**src/rtl/alu_issue_sequencer.sv**
```systemverilog
`default_nettype none
// =============================================================================
// alu_issue_sequencer : issues one instruction at a time to a combinational ALU
// (IDLE/READ/EXEC/WB) and writes the result back. ALU_SEQ_ZERO_REG_EN makes r0 zero.
// Revision: 1.0
// =============================================================================

package InstructionSetPkg;
  localparam int DataWidth      = 16;
  localparam int ImmediateWidth = 8;

  typedef enum logic [3:0] {
    OP_NOP  = 4'd0,
    OP_MOVE = 4'd1,
    OP_LIL  = 4'd2,
    OP_LIH  = 4'd3,
    OP_ADD  = 4'd4,
    OP_ADC  = 4'd5,
    OP_SUB  = 4'd6,
    OP_AND  = 4'd7,
    OP_OR   = 4'd8,
    OP_XOR  = 4'd9,
    OP_NOT  = 4'd10,
    OP_ROL  = 4'd11,
    OP_ROR  = 4'd12
  } eOperation;

  typedef struct packed {
    logic Carry;
    logic Zero;
    logic Negative;
    logic Parity;
    logic Overflow;
  } sFlags;
endpackage

module alu_issue_sequencer
  import InstructionSetPkg::*;
#(
  parameter  int RegCount     = 8,
  localparam int RegAddrWidth = $clog2(RegCount)
) (
  input  logic                      Clock,
  input  logic                      nReset,
  input  logic                      InstrValid,
  output logic                      InstrReady,
  input  eOperation                 InstrOp,
  input  logic [RegAddrWidth-1:0]   InstrSrc,
  input  logic [RegAddrWidth-1:0]   InstrDest,
  input  logic [ImmediateWidth-1:0] InstrImm,
  output eOperation                 AluOperation,
  output sFlags                     AluInFlags,
  output logic [ImmediateWidth-1:0] AluInImm,
  output logic [DataWidth-1:0]      AluInSrc,
  output logic [DataWidth-1:0]      AluInDest,
  input  logic [DataWidth-1:0]      AluOutDest,
  input  sFlags                     AluOutFlags,
  output logic                      RetireValid,
  output logic [RegAddrWidth-1:0]   RetireDest,
  output logic [DataWidth-1:0]      RetireData,
  output sFlags                     Flags,
  input  logic [RegAddrWidth-1:0]   DbgAddr,
  output logic [DataWidth-1:0]      DbgData
);

  typedef enum logic [1:0] {
    IDLE = 2'd0,
    READ = 2'd1,
    EXEC = 2'd2,
    WB   = 2'd3
  } state_t;

  state_t                    state;
  state_t                    state_next;
  logic                      accept;
  logic                      wb_enable;

  eOperation                 op_latch;
  logic [RegAddrWidth-1:0]   src_latch;
  logic [RegAddrWidth-1:0]   dest_latch;
  logic [ImmediateWidth-1:0] imm_latch;

  logic [DataWidth-1:0]      regs [RegCount];
  logic [DataWidth-1:0]      result_data;
  sFlags                     result_flags;

  function automatic logic [DataWidth-1:0] reg_read(input logic [RegAddrWidth-1:0] addr);
    logic [DataWidth-1:0] value;
    value = regs[addr];
`ifdef ALU_SEQ_ZERO_REG_EN
    if (addr == '0) value = '0;
`endif
    return value;
  endfunction

  // ---------------------------------------------------------------------------
  // Sequencer FSM
  // ---------------------------------------------------------------------------
  always_ff @(posedge Clock) begin
    if (!nReset) state <= IDLE;
    else         state <= state_next;
  end

  always_comb begin
    state_next  = state;
    InstrReady  = 1'b0;
    RetireValid = 1'b0;
    case (state)
      IDLE: begin
        InstrReady = nReset;
        if (InstrValid && nReset) state_next = READ;
      end
      READ: state_next = EXEC;
      EXEC: state_next = WB;
      WB: begin
        RetireValid = 1'b1;
        state_next  = IDLE;
      end
      default: state_next = IDLE;
    endcase
  end

  assign accept = InstrValid && InstrReady;

  // ---------------------------------------------------------------------------
  // Instruction latch
  // ---------------------------------------------------------------------------
  always_ff @(posedge Clock) begin
    if (!nReset) begin
      op_latch   <= eOperation'('0);
      src_latch  <= '0;
      dest_latch <= '0;
      imm_latch  <= '0;
    end else if (accept) begin
      op_latch   <= InstrOp;
      src_latch  <= InstrSrc;
      dest_latch <= InstrDest;
      imm_latch  <= InstrImm;
    end
  end

  // ---------------------------------------------------------------------------
  // ALU operand registers: loaded in READ, held until the next READ
  // ---------------------------------------------------------------------------
  always_ff @(posedge Clock) begin
    if (!nReset) begin
      AluOperation <= eOperation'('0);
      AluInImm     <= '0;
      AluInSrc     <= '0;
      AluInDest    <= '0;
      AluInFlags   <= '0;
    end else if (state == READ) begin
      AluOperation <= op_latch;
      AluInImm     <= imm_latch;
      AluInSrc     <= reg_read(src_latch);
      AluInDest    <= reg_read(dest_latch);
      AluInFlags   <= Flags;
    end
  end

  // ---------------------------------------------------------------------------
  // ALU result capture
  // ---------------------------------------------------------------------------
  always_ff @(posedge Clock) begin
    if (!nReset) begin
      result_data  <= '0;
      result_flags <= '0;
    end else if (state == EXEC) begin
      result_data  <= AluOutDest;
      result_flags <= AluOutFlags;
    end
  end

  // ---------------------------------------------------------------------------
  // Writeback: the only write path into the register file and flags
  // ---------------------------------------------------------------------------
`ifdef ALU_SEQ_ZERO_REG_EN
  assign wb_enable = (state == WB) && (dest_latch != '0);
`else
  assign wb_enable = (state == WB);
`endif

  always_ff @(posedge Clock) begin
    if (!nReset) begin
      for (int i = 0; i < RegCount; i++) regs[i] <= '0;
    end else if (wb_enable) begin
      regs[dest_latch] <= result_data;
    end
  end

  // Flags update on WB even when the data write to r0 is discarded.
  always_ff @(posedge Clock) begin
    if (!nReset)            Flags <= '0;
    else if (state == WB)   Flags <= result_flags;
  end

  assign RetireDest = dest_latch;
  assign RetireData = result_data;
  assign DbgData    = reg_read(DbgAddr);

  a_retire_single_pulse : assert property (
    @(posedge Clock) disable iff (!nReset) RetireValid |=> !RetireValid
  );

endmodule

`default_nettype wire
```
**config.mk**
```make
export PLATFORM = ihp-sg13g2
export DESIGN_NAME = alu_issue_sequencer
export DESIGN_NICKNAME = d
export VERILOG_FILES = /design/src/rtl/alu_issue_sequencer.sv
export SDC_FILE = /design/constraint.sdc
export NUM_CORES = 1
export LEC_CHECK = 0
export ABC_AREA = 1
export BUFFER_PORTS_ARGS = -buffer_cell sg13g2_buf_2
export CAP_MARGIN = 20
export CORE_UTILIZATION = 32
export CTS_CLUSTER_DIAMETER = 30
export DETAILED_ROUTE_END_ITERATION = 10
export GPL_TIMING_DRIVEN = 0
export PLACE_DENSITY = 0.49
export SYNTH_ARGS = -nofsm -noshare
export SYNTH_HDL_FRONTEND = slang
export SYNTH_SLANG_ARGS = --single-unit
```
**constraint.sdc**
```tcl
create_clock -name Clock -period 1 [get_ports Clock]
set_input_delay 0.1 -clock Clock [delete_from_list [all_inputs] [get_ports Clock]]
set_output_delay 0.1 -clock Clock [all_outputs]
set_load 0.02 [all_outputs]
```
==> results of run 1 <==
[per-stage QoR]
step	setup slack, ns	TNS, ns	utilization
floorplan	-0.1157	-2.592	-
CTS	-0.3102	-32.98	0.5303
global placement	-0.5382	-54.96	0.3689
detailed placement	-0.9169	-114.30	0.3817
finish	-0.3148	-35.31	0.5637
global route	-0.4146	-48.88	0.5637
[worst max path at each step]
stage                                          start                         end  slack [ns]
after floorplan           RetireDest[1]$_SDFFE_PN0P_    regs[6][5]$_SDFFCE_PN0P_       -0.12
after global placement     src_latch[1]$_SDFFE_PN0P_    AluInSrc[4]$_SDFFE_PN0P_       -0.54
after detailed placement   src_latch[0]$_SDFFE_PN0P_    AluInSrc[1]$_SDFFE_PN0P_       -0.92
after CTS                  regs[1][11]$_SDFFCE_PN0P_                 DbgData[11]       -0.31
after global routing       regs[4][13]$_SDFFCE_PN0P_                 DbgData[13]       -0.41
final                     RetireDest[1]$_SDFFE_PN0P_  AluInDest[12]$_SDFFE_PN0P_       -0.31
[layout make-up]
| type | instances | area share |
|---|---|---|
| timing repair buffer | 500 | 0.1979 |
| clock inverter | 44 | 0.007252 |
| buffer | 97 | 0.04658 |
| inverter | 156 | 0.02813 |
| sequential | 223 | 0.2827 |
| clock buffer | 102 | 0.1152 |
| multi-input combinational | 1152 | 0.2808 |
| tie | 223 | 0.04147 |
[critical path, cell delays in order (launching register included)]
cell and delay [ns]:
dfrbpq_2 0.19, buf_16 0.08, nand2_2 0.05, buf_8 0.08, nor2_2 0.06, buf_2 0.09, buf_8 0.08, buf_16 0.07
buf_16 0.08, nand2_2 0.04, nand3_1 0.11, nor3_2 0.18, nor2b_1 0.06
[state kept, by name, summed over array words and instances (netlist names)]
name / count
AluInSrc: 16
src_latch: 3
regs: 128
RetireDest: 3
RetireData: 16
state: 2
imm_latch: 8
result_flags: 5
AluInFlags: 5
AluOperation: 4
AluInImm: 8
AluInDest: 16
Flags: 5
op_latch: 4
[cells by family (layout without fill, tap and decap cells)]
family	after synthesis	after routing	synth area share
buf+inv	266	899	0.08762
compound gates	464	464	0.1876
simple gates	688	688	0.2409
other cells	1	223	0.0003212
flops	223	223	0.4835
[Yosys cell counts, drive strengths merged]
library cell,number,area share
a21oi,176,0.071
nor2,155,0.053
o21ai,272,0.11
tiehi,1,0.00032
inv,156,0.039
nand2,353,0.12
nand2b,35,0.014
buf,110,0.048
nor3,17,0.0068
nor2b,16,0.0064
dfrbpq,223,0.48
nand3,112,0.045
a22oi,16,0.0077
[per-layer routing]
| metal | vias up | share of wire |
|---|---|---|
| Metal4 | 41 | 0.079 |
| Metal2 | 6453 | 0.45 |
| Metal1 | 7021 | - |
| Metal5 | - | 0.0048 |
| Metal3 | 743 | 0.46 |
[repair_timing]
item	in CTS	in global routing
endpoints found under the hold margin	40	0
pin swaps	114	141
hold buffers	40	0
gates resized for setup	636	335
endpoints found under the setup margin	230	217
setup buffers	145	90
[where the power goes]
group          internal (uW)  switching (uW)
sequential             12500             102
clock                  14500            4760
combinational           1880            2160
==> flow_metrics.env, run 1 <==
export IMPL_status="finished, violations left"
export IMPL_violations="fanout limit, setup timing"
export IMPL_grt_pass1_vias=14000
export IMPL_grt_pass1_wl_um=116600
export IMPL_worstSetupPathType="reg2reg"
export IMPL_multi_input_area_um2=10960
export IMPL_cp_required_ns=1.28
export IMPL_core_area_um2=69230
export IMPL_fin_area_um2=39030
export IMPL_drtAntennaViolNets=0
export IMPL_r2r_start="RetireDest[1]$_SDFFE_PN0P_"
export IMPL_dr_wl_metal4_um=6725
export IMPL_cts_inserted_buffers=95
export IMPL_worst_hold_slack_ns=0.08974
export IMPL_hpwlAfterDp_um=62810
export IMPL_nNetsFinal=2493
export IMPL_postRouteWirelength_um=85600
export IMPL_min_path_type="in2reg"
export IMPL_globalRoutemetal4Util=0.01138
export IMPL_max_freq_ghz=0.7606
export IMPL_via_count=14260
export IMPL_end_kind="register"
export IMPL_min_from="nReset"
export IMPL_area_growth_pct=72.74
export IMPL_fin_ws_ns=-0.3148
export IMPL_dpl_cell_area_um2=26430
export IMPL_wl_per_cell_um=34.28
export IMPL_cts_sinks=223
export IMPL_tightest_slew_ns=0.3566
export IMPL_drive_gt1_frac=0.3877
export IMPL_rsz0062_at_grt="yes"
export IMPL_arrival_ns=1.60
export IMPL_r2r_end="AluInDest[12]$_SDFFE_PN0P_"
export IMPL_antenna_found_initial=0
export IMPL_fin_crit_ns=1.315
export IMPL_finalNonFillerCells=2497
export IMPL_fanout_violations=1
export IMPL_register_area_um2=11030
export IMPL_dr_first_iter_drc_count=1135
export IMPL_grt_use_metal3=0.2087
export IMPL_die_h_um=300.7
export IMPL_io_pins=136
export IMPL_final_cell_mix="o21ai_1, tiehi, nand2_2"
export IMPL_nFillCells=3813
export IMPL_cp_start_kind="register"
export IMPL_htreeDepth=4
export IMPL_port_buffers=131
export IMPL_p_per_area_nw_per_um2=919.3
export IMPL_rows=69
export IMPL_route_detailed_drc=0
export IMPL_gr_total_overflow=0
export IMPL_critPathMaxFanout=5
export IMPL_synthesis_area_um2=22590
export IMPL_start_util=0.3263
export IMPL_slew_violations=0
export IMPL_yosysSeqAreaShare=0.4835
export IMPL_synth_seq_cells=223
export IMPL_cts_root_buffer="buf_8"
export IMPL_rrSetupSlack_ns=-0.31
export IMPL_r2r_cells=12
export IMPL_die_area_um2=90430
export IMPL_clkSlewWorstSetupHoldPaths_ns=0.02
export IMPL_syn_inst=1642
export IMPL_avgSynthCellArea_um2=13.76
export IMPL_total_power_uw=35880
export IMPL_fin_worst_skew_ns=0.007438
export IMPL_grt_usage=0.1200
export IMPL_vias_per_cell=5.710
export IMPL_grt_busiest_layer="Metal2"
export IMPL_drv_cap=0
export IMPL_p_leak_uw=2.267
export IMPL_use_metal2=0.2655
export IMPL_die_x_um=300.7
export IMPL_placed_cells=2117
export IMPL_setup_viol=197
export IMPL_metal2_length_um=38820
export IMPL_n_antenna_cell=0
export IMPL_min_to="AluInSrc[12]$_SDFFE_PN0P_"
export IMPL_holdPathStages=4
export IMPL_layout_commonest_cell="o21ai_1"
export IMPL_cts_tree="built"
export IMPL_ys_types=22
export IMPL_synth_warnings=1
export IMPL_tap_cell_count=0
export IMPL_slew_headroom=0.8578
export IMPL_max_vdd_ir_drop_mv=30.89
export IMPL_period_share=1.315
export IMPL_grt_max_degree=17
export IMPL_drtPass1Iterations=5
export IMPL_wl_metal3_um=39650
export IMPL_clock_latency_ns=0.40
export IMPL_cts_buffer_depth=3
export IMPL_hold_viol=0
export IMPL_gp_congestion=0.5080
(Power assumes the default switching activity.)
==> inputs of run 2 (changes only) <==
- REMOVE_ABC_BUFFERS: not set -> 1
- SETUP_SLACK_MARGIN: not set -> 0.3
==> run 2 against run 1 <==
Against the previous run:
- the run still ends with fanout limit, setup timing unresolved
- routed wire length decreased by 1.2%
- clock power increased by 15%
- via count increased by 4.5%
- maximum frequency decreased by 5.0%
- cell count increased by 4.4%
- total power increased by 9.4%
- first-iteration DRC count increased by 13%
- clock-buffer cell count increased by 13
- clock skew increased by 0.0028 ns
- non-clock buffer count increased by 89
- critical path depth unchanged
- critical path type unchanged
- critical endpoint is now regs[0][12]$_SDFFCE_PN0P_
- largest cell class is now non-clock buffers
==> flow_metrics.env, run 2 (synthesized netlist as in run 1, its figures left out) <==
export IMPL_place_ws_ns=-1.777
export IMPL_slew_violations=0
export IMPL_gp_congestion=0.4676
export IMPL_largest_reg_flops=128
export IMPL_drtAntennaViolNets=0
export IMPL_n_antenna_cell=0
export IMPL_tap_cell_count=0
export IMPL_violations="fanout limit, setup timing"
export IMPL_cts_tree="built"
export IMPL_cts_root_buffer="buf_8"
export IMPL_arrival_ns=1.64
export IMPL_dr_first_iter_drc_count=1283
export IMPL_grt_busiest_layer="Metal2"
export IMPL_nFillCells=3388
export IMPL_fin_crit_ns=1.385
export IMPL_htreeDepth=4
export IMPL_worst_hold_slack_ns=0.1168
export IMPL_cts_inserted_buffers=100
export IMPL_gr_total_overflow=0
export IMPL_hold_viol=0
export IMPL_fin_worst_skew_ns=0.01028
export IMPL_cts_buffer_depth=3
export IMPL_slew_headroom=0.8697
export IMPL_cp_required_ns=1.26
export IMPL_die_x_um=300.7
export IMPL_hpwlAfterDp_um=53650
export IMPL_grt_pass1_wl_um=116900
export IMPL_die_h_um=300.7
export IMPL_route_detailed_drc=0
export IMPL_use_metal2=0.2967
export IMPL_critPathMaxFanout=8
export IMPL_rows=69
export IMPL_fanout_violations=1
export IMPL_drtPass1Iterations=5
export IMPL_status="finished, violations left"
export IMPL_final_cell_mix="o21ai_1, buf_1, tiehi"
export IMPL_core_area_um2=69230
export IMPL_start_util=0.3263
export IMPL_clock_latency_ns=0.41
export IMPL_cp_start_kind="register"
export IMPL_dr_wl_metal4_um=7465
export IMPL_globalRoutemetal4Util=0.01002
export IMPL_clkSlewWorstSetupHoldPaths_ns=0.02
export IMPL_antenna_found_initial=0
export IMPL_max_vdd_ir_drop_mv=30.79
export IMPL_io_pins=136
export IMPL_holdPathStages=5
export IMPL_period_share=1.385
export IMPL_fin_ws_ns=-0.3846
export IMPL_grt_usage=0.1178
export IMPL_p_per_area_nw_per_um2=931.2
export IMPL_wl_metal3_um=34290
export IMPL_postRouteWirelength_um=84610
export IMPL_via_count=14900
export IMPL_metal2_length_um=42650
export IMPL_max_freq_ghz=0.7223
export IMPL_layout_commonest_cell="o21ai_1"
export IMPL_port_buffers=135
export IMPL_drive_gt1_frac=0.3784
export IMPL_top_register="regs"
export IMPL_cts_sinks=223
export IMPL_grt_use_metal3=0.1767
export IMPL_vias_per_cell=5.716
export IMPL_die_area_um2=90430
export IMPL_worstSetupPathType="reg2reg"
export IMPL_setup_viol=216
export IMPL_p_leak_uw=2.210
export IMPL_nNetsFinal=2587
export IMPL_tightest_slew_ns=0.3268
export IMPL_min_path_type="in2reg"
export IMPL_wl_per_cell_um=32.47
export IMPL_r2r_cells=12
export IMPL_grt_pass1_vias=14170
export IMPL_grt_max_degree=17
export IMPL_area_growth_pct=86.50
export IMPL_rsz0062_at_grt="yes"
export IMPL_drv_cap=0
export IMPL_end_kind="register"
-- run 2: cell types whose count changed in the layout (fill, tap and decap cells not counted), moves of 70 or more --
cell / previous run / this run
buf_1: 172 / 245
buf_8: 119 / 197
dfrbpq_1: 164 / 94
buf_2: 174 / 98
dfrbpq_2: 59 / 129
-- run 2: path summary, 6_finish.rpt --
kind                             from                         end  slack [ns]
min                            nReset  RetireData[6]$_SDFFE_PN0P_        0.12
max             state[1]$_SDFFE_PN0P_   regs[0][12]$_SDFFCE_PN0P_       -0.38
min reg2reg  op_latch[1]$_SDFFE_PN0P_    op_latch[1]$_SDFFE_PN0P_        0.29
max reg2reg     state[1]$_SDFFE_PN0P_   regs[0][12]$_SDFFCE_PN0P_       -0.38
-- run 2: final cells by class --
cell class                      count  area, um^2  share of cell area
Clock inverter                     51       304.8            0.007234
Multi-Input combinational cell   1152       10650              0.2528
Timing Repair Buffer              686       12170              0.2887
Sequential cell                   223       11160              0.2648
Clock buffer                      115        5151              0.1222
Tie cell                          223        1618             0.03841
Inverter                          156        1085             0.02575
-- run 2: where the power goes --
group	total, uW	switching [uW]	internal [uW]
clock network	22000	5390	16600
registers	12700	137	12600
logic	4600	2140	2460
-- run 2: metrics by stage --
step                        util  TNS [ns]  power (uW)  cells  instance area (um^2)
final                     0.6086    -52.26       39240   2606                 42140
after global routing      0.6086    -67.45       40140   2606                 42140
after CTS                 0.5845    -35.62       38730   2519                 40470
after detailed placement  0.3720   -254.19       14890   2084                 25750
after global placement    0.3515   -419.41       14700   1889                 24340
after floorplan                -   -120.03       13710   1754                 23110
-- run 2: what timing repair did --
item	in CTS	in global routing
hold buffers	41	1
endpoints found under the hold margin	43	3
endpoints found under the setup margin	313	314
resized for setup	996	153
cloned	0	0
setup buffers	228	86
pin swaps	82	77
-- run 2: critical path: stages (launching register included) --
cell      delay [ns]
dfrbpq_2        0.19
buf_1           0.09
nand2_2         0.07
inv_4           0.04
buf_8           0.07
nand2_2         0.09
buf_8           0.11
buf_16          0.08
nor2_2          0.10
inv_4           0.05
buf_8           0.10
buf_8           0.10
o21ai_1         0.13
-- run 2: metal layers --
| layer | up-vias | share of wire |
|---|---|---|
| Metal1 | 7236 | - |
| Metal3 | 773 | 0.41 |
| Metal4 | 22 | 0.088 |
| Metal5 | - | 0.0023 |
| Metal2 | 6864 | 0.50 |
==> inputs of run 3 (changes only) <==
- ABC_AREA: 1 -> not set
- GPL_TIMING_DRIVEN: 0 -> not set
==> run 3 against run 2 <==
Against the previous run:
- the flow still finishes with violations (fanout limit, setup timing)
- clock-buffer cell count rose by 1
- critical path depth fell by 3
- clock power barely moved
- combinational power fell by 36%
- sequential power barely moved
- synthesized cell count fell by 26%
- non-clock buffer count rose by 10
- global-route usage fell by 2.7 points
- largest cell class unchanged
- largest power group unchanged
==> flow_metrics.env, run 3 <==
export IMPL_status="finished, violations left"
export IMPL_violations="fanout limit, setup timing"
export IMPL_synth_warnings=1
export IMPL_yosysTopAreaCell="dfrbpq_1"
export IMPL_register_area_um2=11290
export IMPL_yosysSeqAreaShare=0.4767
export IMPL_fin_ws_ns=-0.2187
export IMPL_start_util=0.3240
export IMPL_max_vdd_ir_drop_mv=35.09
export IMPL_die_x_um=302.6
export IMPL_htreeDepth=4
export IMPL_critPathMaxFanout=6
export IMPL_syn_inst=1216
export IMPL_synthFlopType="dfrbpq_1"
export IMPL_total_power_uw=37410
export IMPL_gr_total_overflow=0
export IMPL_yosysMostFrequentCell="nand2_1"
export IMPL_avgSynthCellArea_um2=18.85
export IMPL_cts_sinks=223
export IMPL_synth_seq_cells=223
export IMPL_cp_required_ns=1.27
export IMPL_synthMuxAreaShare=0.1897
export IMPL_synthesis_area_um2=22920
export IMPL_gp_congestion=0.4751
export IMPL_min_path_type="in2reg"
export IMPL_max_freq_ghz=0.8206
export IMPL_r2r_start="state[0]$_SDFFE_PN0P_"
export IMPL_worst_hold_slack_ns=0.1234
export IMPL_tap_cell_count=0
export IMPL_p_int_uw=30860
export IMPL_drtAntennaViolNets=0
export IMPL_io_pins=136
export IMPL_placed_cells=1715
export IMPL_port_buffers=135
export IMPL_drive_gt1_frac=0.4267
export IMPL_grt_pass1_vias=12370
export IMPL_cts_tree="built"
export IMPL_arrival_ns=1.49
export IMPL_cts_inserted_buffers=99
export IMPL_area_growth_pct=79.44
export IMPL_p_sw_uw=6546
export IMPL_finalNonFillerCells=2177
export IMPL_fin_worst_skew_ns=0.008392
export IMPL_slew_headroom=0.8766
export IMPL_fanout_violations=1
export IMPL_largest_reg_flops=128
export IMPL_tightest_slew_ns=0.3093
export IMPL_slew_violations=0
export IMPL_p_per_area_nw_per_um2=909.6
export IMPL_r2r_end="regs[5][1]$_SDFFCE_PN0P_"
export IMPL_grt_max_degree=17
export IMPL_worstSetupPathType="reg2reg"
export IMPL_drtPass1Iterations=5
export IMPL_multi_input_area_um2=11100
export IMPL_clockPowerShare=0.586
export IMPL_cts_root_buffer="buf_8"
export IMPL_setup_viol=236
export IMPL_synth_top_cell_area_share=0.4767
export IMPL_n_antenna_cell=0
export IMPL_crit_start="state[0]$_SDFFE_PN0P_"
export IMPL_ys_types=31
export IMPL_switching_share=0.1750
export IMPL_period_share=1.219
export IMPL_top_register="regs"
export IMPL_rsz0062_at_grt="yes"
export IMPL_fin_crit_ns=1.219
export IMPL_seqPwrFrac=0.335
export IMPL_p_leak_uw=2.351
export IMPL_layout_commonest_cell="buf_1"
export IMPL_nFillCells=3562
export IMPL_cp_start_kind="register"
export IMPL_hold_viol=0
export IMPL_rrSetupSlack_ns=-0.22
export IMPL_cts_buffer_depth=3
export IMPL_end_kind="register"
export IMPL_synthTopCellsByCount="nand2_1, dfrbpq_1, o21ai_1, mux2_1, and2_1"
export IMPL_antenna_found_initial=0
export IMPL_nNetsFinal=2159
export IMPL_synth_comb_area_leader="multiplexers"
export IMPL_r2r_cells=9
export IMPL_grt_usage=0.09078
export IMPL_hpwlAfterDp_um=44180
export IMPL_wl_per_cell_um=29.80
export IMPL_endpoint="regs[5][1]$_SDFFCE_PN0P_"
export IMPL_p_comb_frac=0.079
export IMPL_final_cell_mix="buf_1, tiehi, dfrbpq_2"
export IMPL_synthSimpleGateAreaFrac=0.1618
export IMPL_die_h_um=302.6
export IMPL_vias_per_cell=5.365
export IMPL_ys_top_cells_by_area="dfrbpq_1, mux4_1, mux2_1"
export IMPL_grt_pass1_wl_um=95280
export IMPL_die_area_um2=91580
export IMPL_dr_first_iter_drc_count=584
export IMPL_synth_compound_area_frac=0.1039
export IMPL_core_area_um2=70740
export IMPL_clkSlewWorstSetupHoldPaths_ns=0.02
export IMPL_drv_cap=0
export IMPL_clock_latency_ns=0.41
export IMPL_via_count=11680
export IMPL_route_detailed_drc=0
export IMPL_postRouteWirelength_um=64870
export IMPL_rows=70
export IMPL_synth_xor_area_frac=0
[run 3: cell types whose count changed after synthesis, sizes merged, moves of 81 or more]
| cell | previous run | this run |
|---|---|---|
| nand3 | 112 | 7 |
| nor2 | 155 | 41 |
| nand2 | 353 | 272 |
| inv | 156 | 11 |
| o21ai | 272 | 174 |
| a21oi | 176 | 29 |
| mux2 | 0 | 101 |
[run 3: routing by layer]
layer / share of wire / global-route usage / vias up / routed length (um)
Metal1: - / - / 6165 / -
Metal2: 0.56 / 0.2302 / 5349 / 36540
Metal3: 0.42 / 0.1412 / 164 / 27150
Metal5: 0.00054 / 0 / - / 35
Metal4: 0.018 / 0.0006926 / 2 / 1149
[run 3: kinds of logic (layout without fill, tap and decap cells)]
logic type,Yosys count,in the layout
other,1,223
AND/OR/NAND/NOR,448,448
AO/OA/AOI/OAI,245,245
buffers and inverters,132,871
flip-flops,223,223
multiplexers,167,167
[run 3: worst min-delay path by stage]
stage	start	endpoint	slack [ns]	cells past startpoint
after floorplan	nReset	state[1]$_SDFFE_PN0P_	0.18	2
after global placement	regs[1][10]$_SDFFCE_PN0P_	regs[1][10]$_SDFFCE_PN0P_	0.31	2
after detailed placement	regs[2][0]$_SDFFCE_PN0P_	regs[2][0]$_SDFFCE_PN0P_	0.31	2
after CTS	nReset	state[0]$_SDFFE_PN0P_	0.07	4
after global routing	nReset	state[0]$_SDFFE_PN0P_	0.09	5
final	nReset	state[0]$_SDFFE_PN0P_	0.12	5
[run 3: final cells by class]
type / count / share of cell area
Timing Repair Buffer: 696 / 0.2806
Multi-Input combinational cell: 860 / 0.2700
Inverter: 11 / 0.002426
Clock inverter: 48 / 0.007147
Tie cell: 223 / 0.03935
Clock buffer: 116 / 0.1258
Sequential cell: 223 / 0.2746
[run 3: power groups by stage]
stage / clock, uW / combinational [uW] / sequential [uW]
floorplan: 0 / 789 / 12700
global placement: 0 / 1930 / 12500
detailed placement: 0 / 1940 / 12500
CTS: 22000 / 2760 / 12500
global route: 22600 / 3130 / 12500
finish: 21900 / 2960 / 12500
[run 3: through the flow]
stage                     utilization  instance area [um^2]  TNS, ns  worst slack, ns
after global routing           0.5814                 41130   -38.20          -0.2600
after floorplan                     -                 23040  -148.02          -0.9616
after detailed placement       0.3960                 28010   -18.16          -0.1843
final                          0.5814                 41130   -27.39          -0.2187
after global placement         0.3960                 28010   -18.08          -0.1800
after CTS                      0.5620                 39760   -13.50          -0.1965
[run 3: what timing repair did]
item	in CTS	in global routing
cloned	0	0
gates resized for setup	594	121
hold buffers	40	0
setup endpoints to repair	313	314
endpoints found under the hold margin	40	0
pin swaps	56	26
setup buffers	206	52
[run 3: worst max-delay path, cell delays in order, from the launching register on]
cell	delay, ns
dfrbpq_2	0.22
buf_8	0.09
buf_8	0.06
nand4_1	0.15
buf_4	0.13
nor2_2	0.12
buf_8	0.13
buf_16	0.08
nand2_2	0.05
o21ai_1	0.05
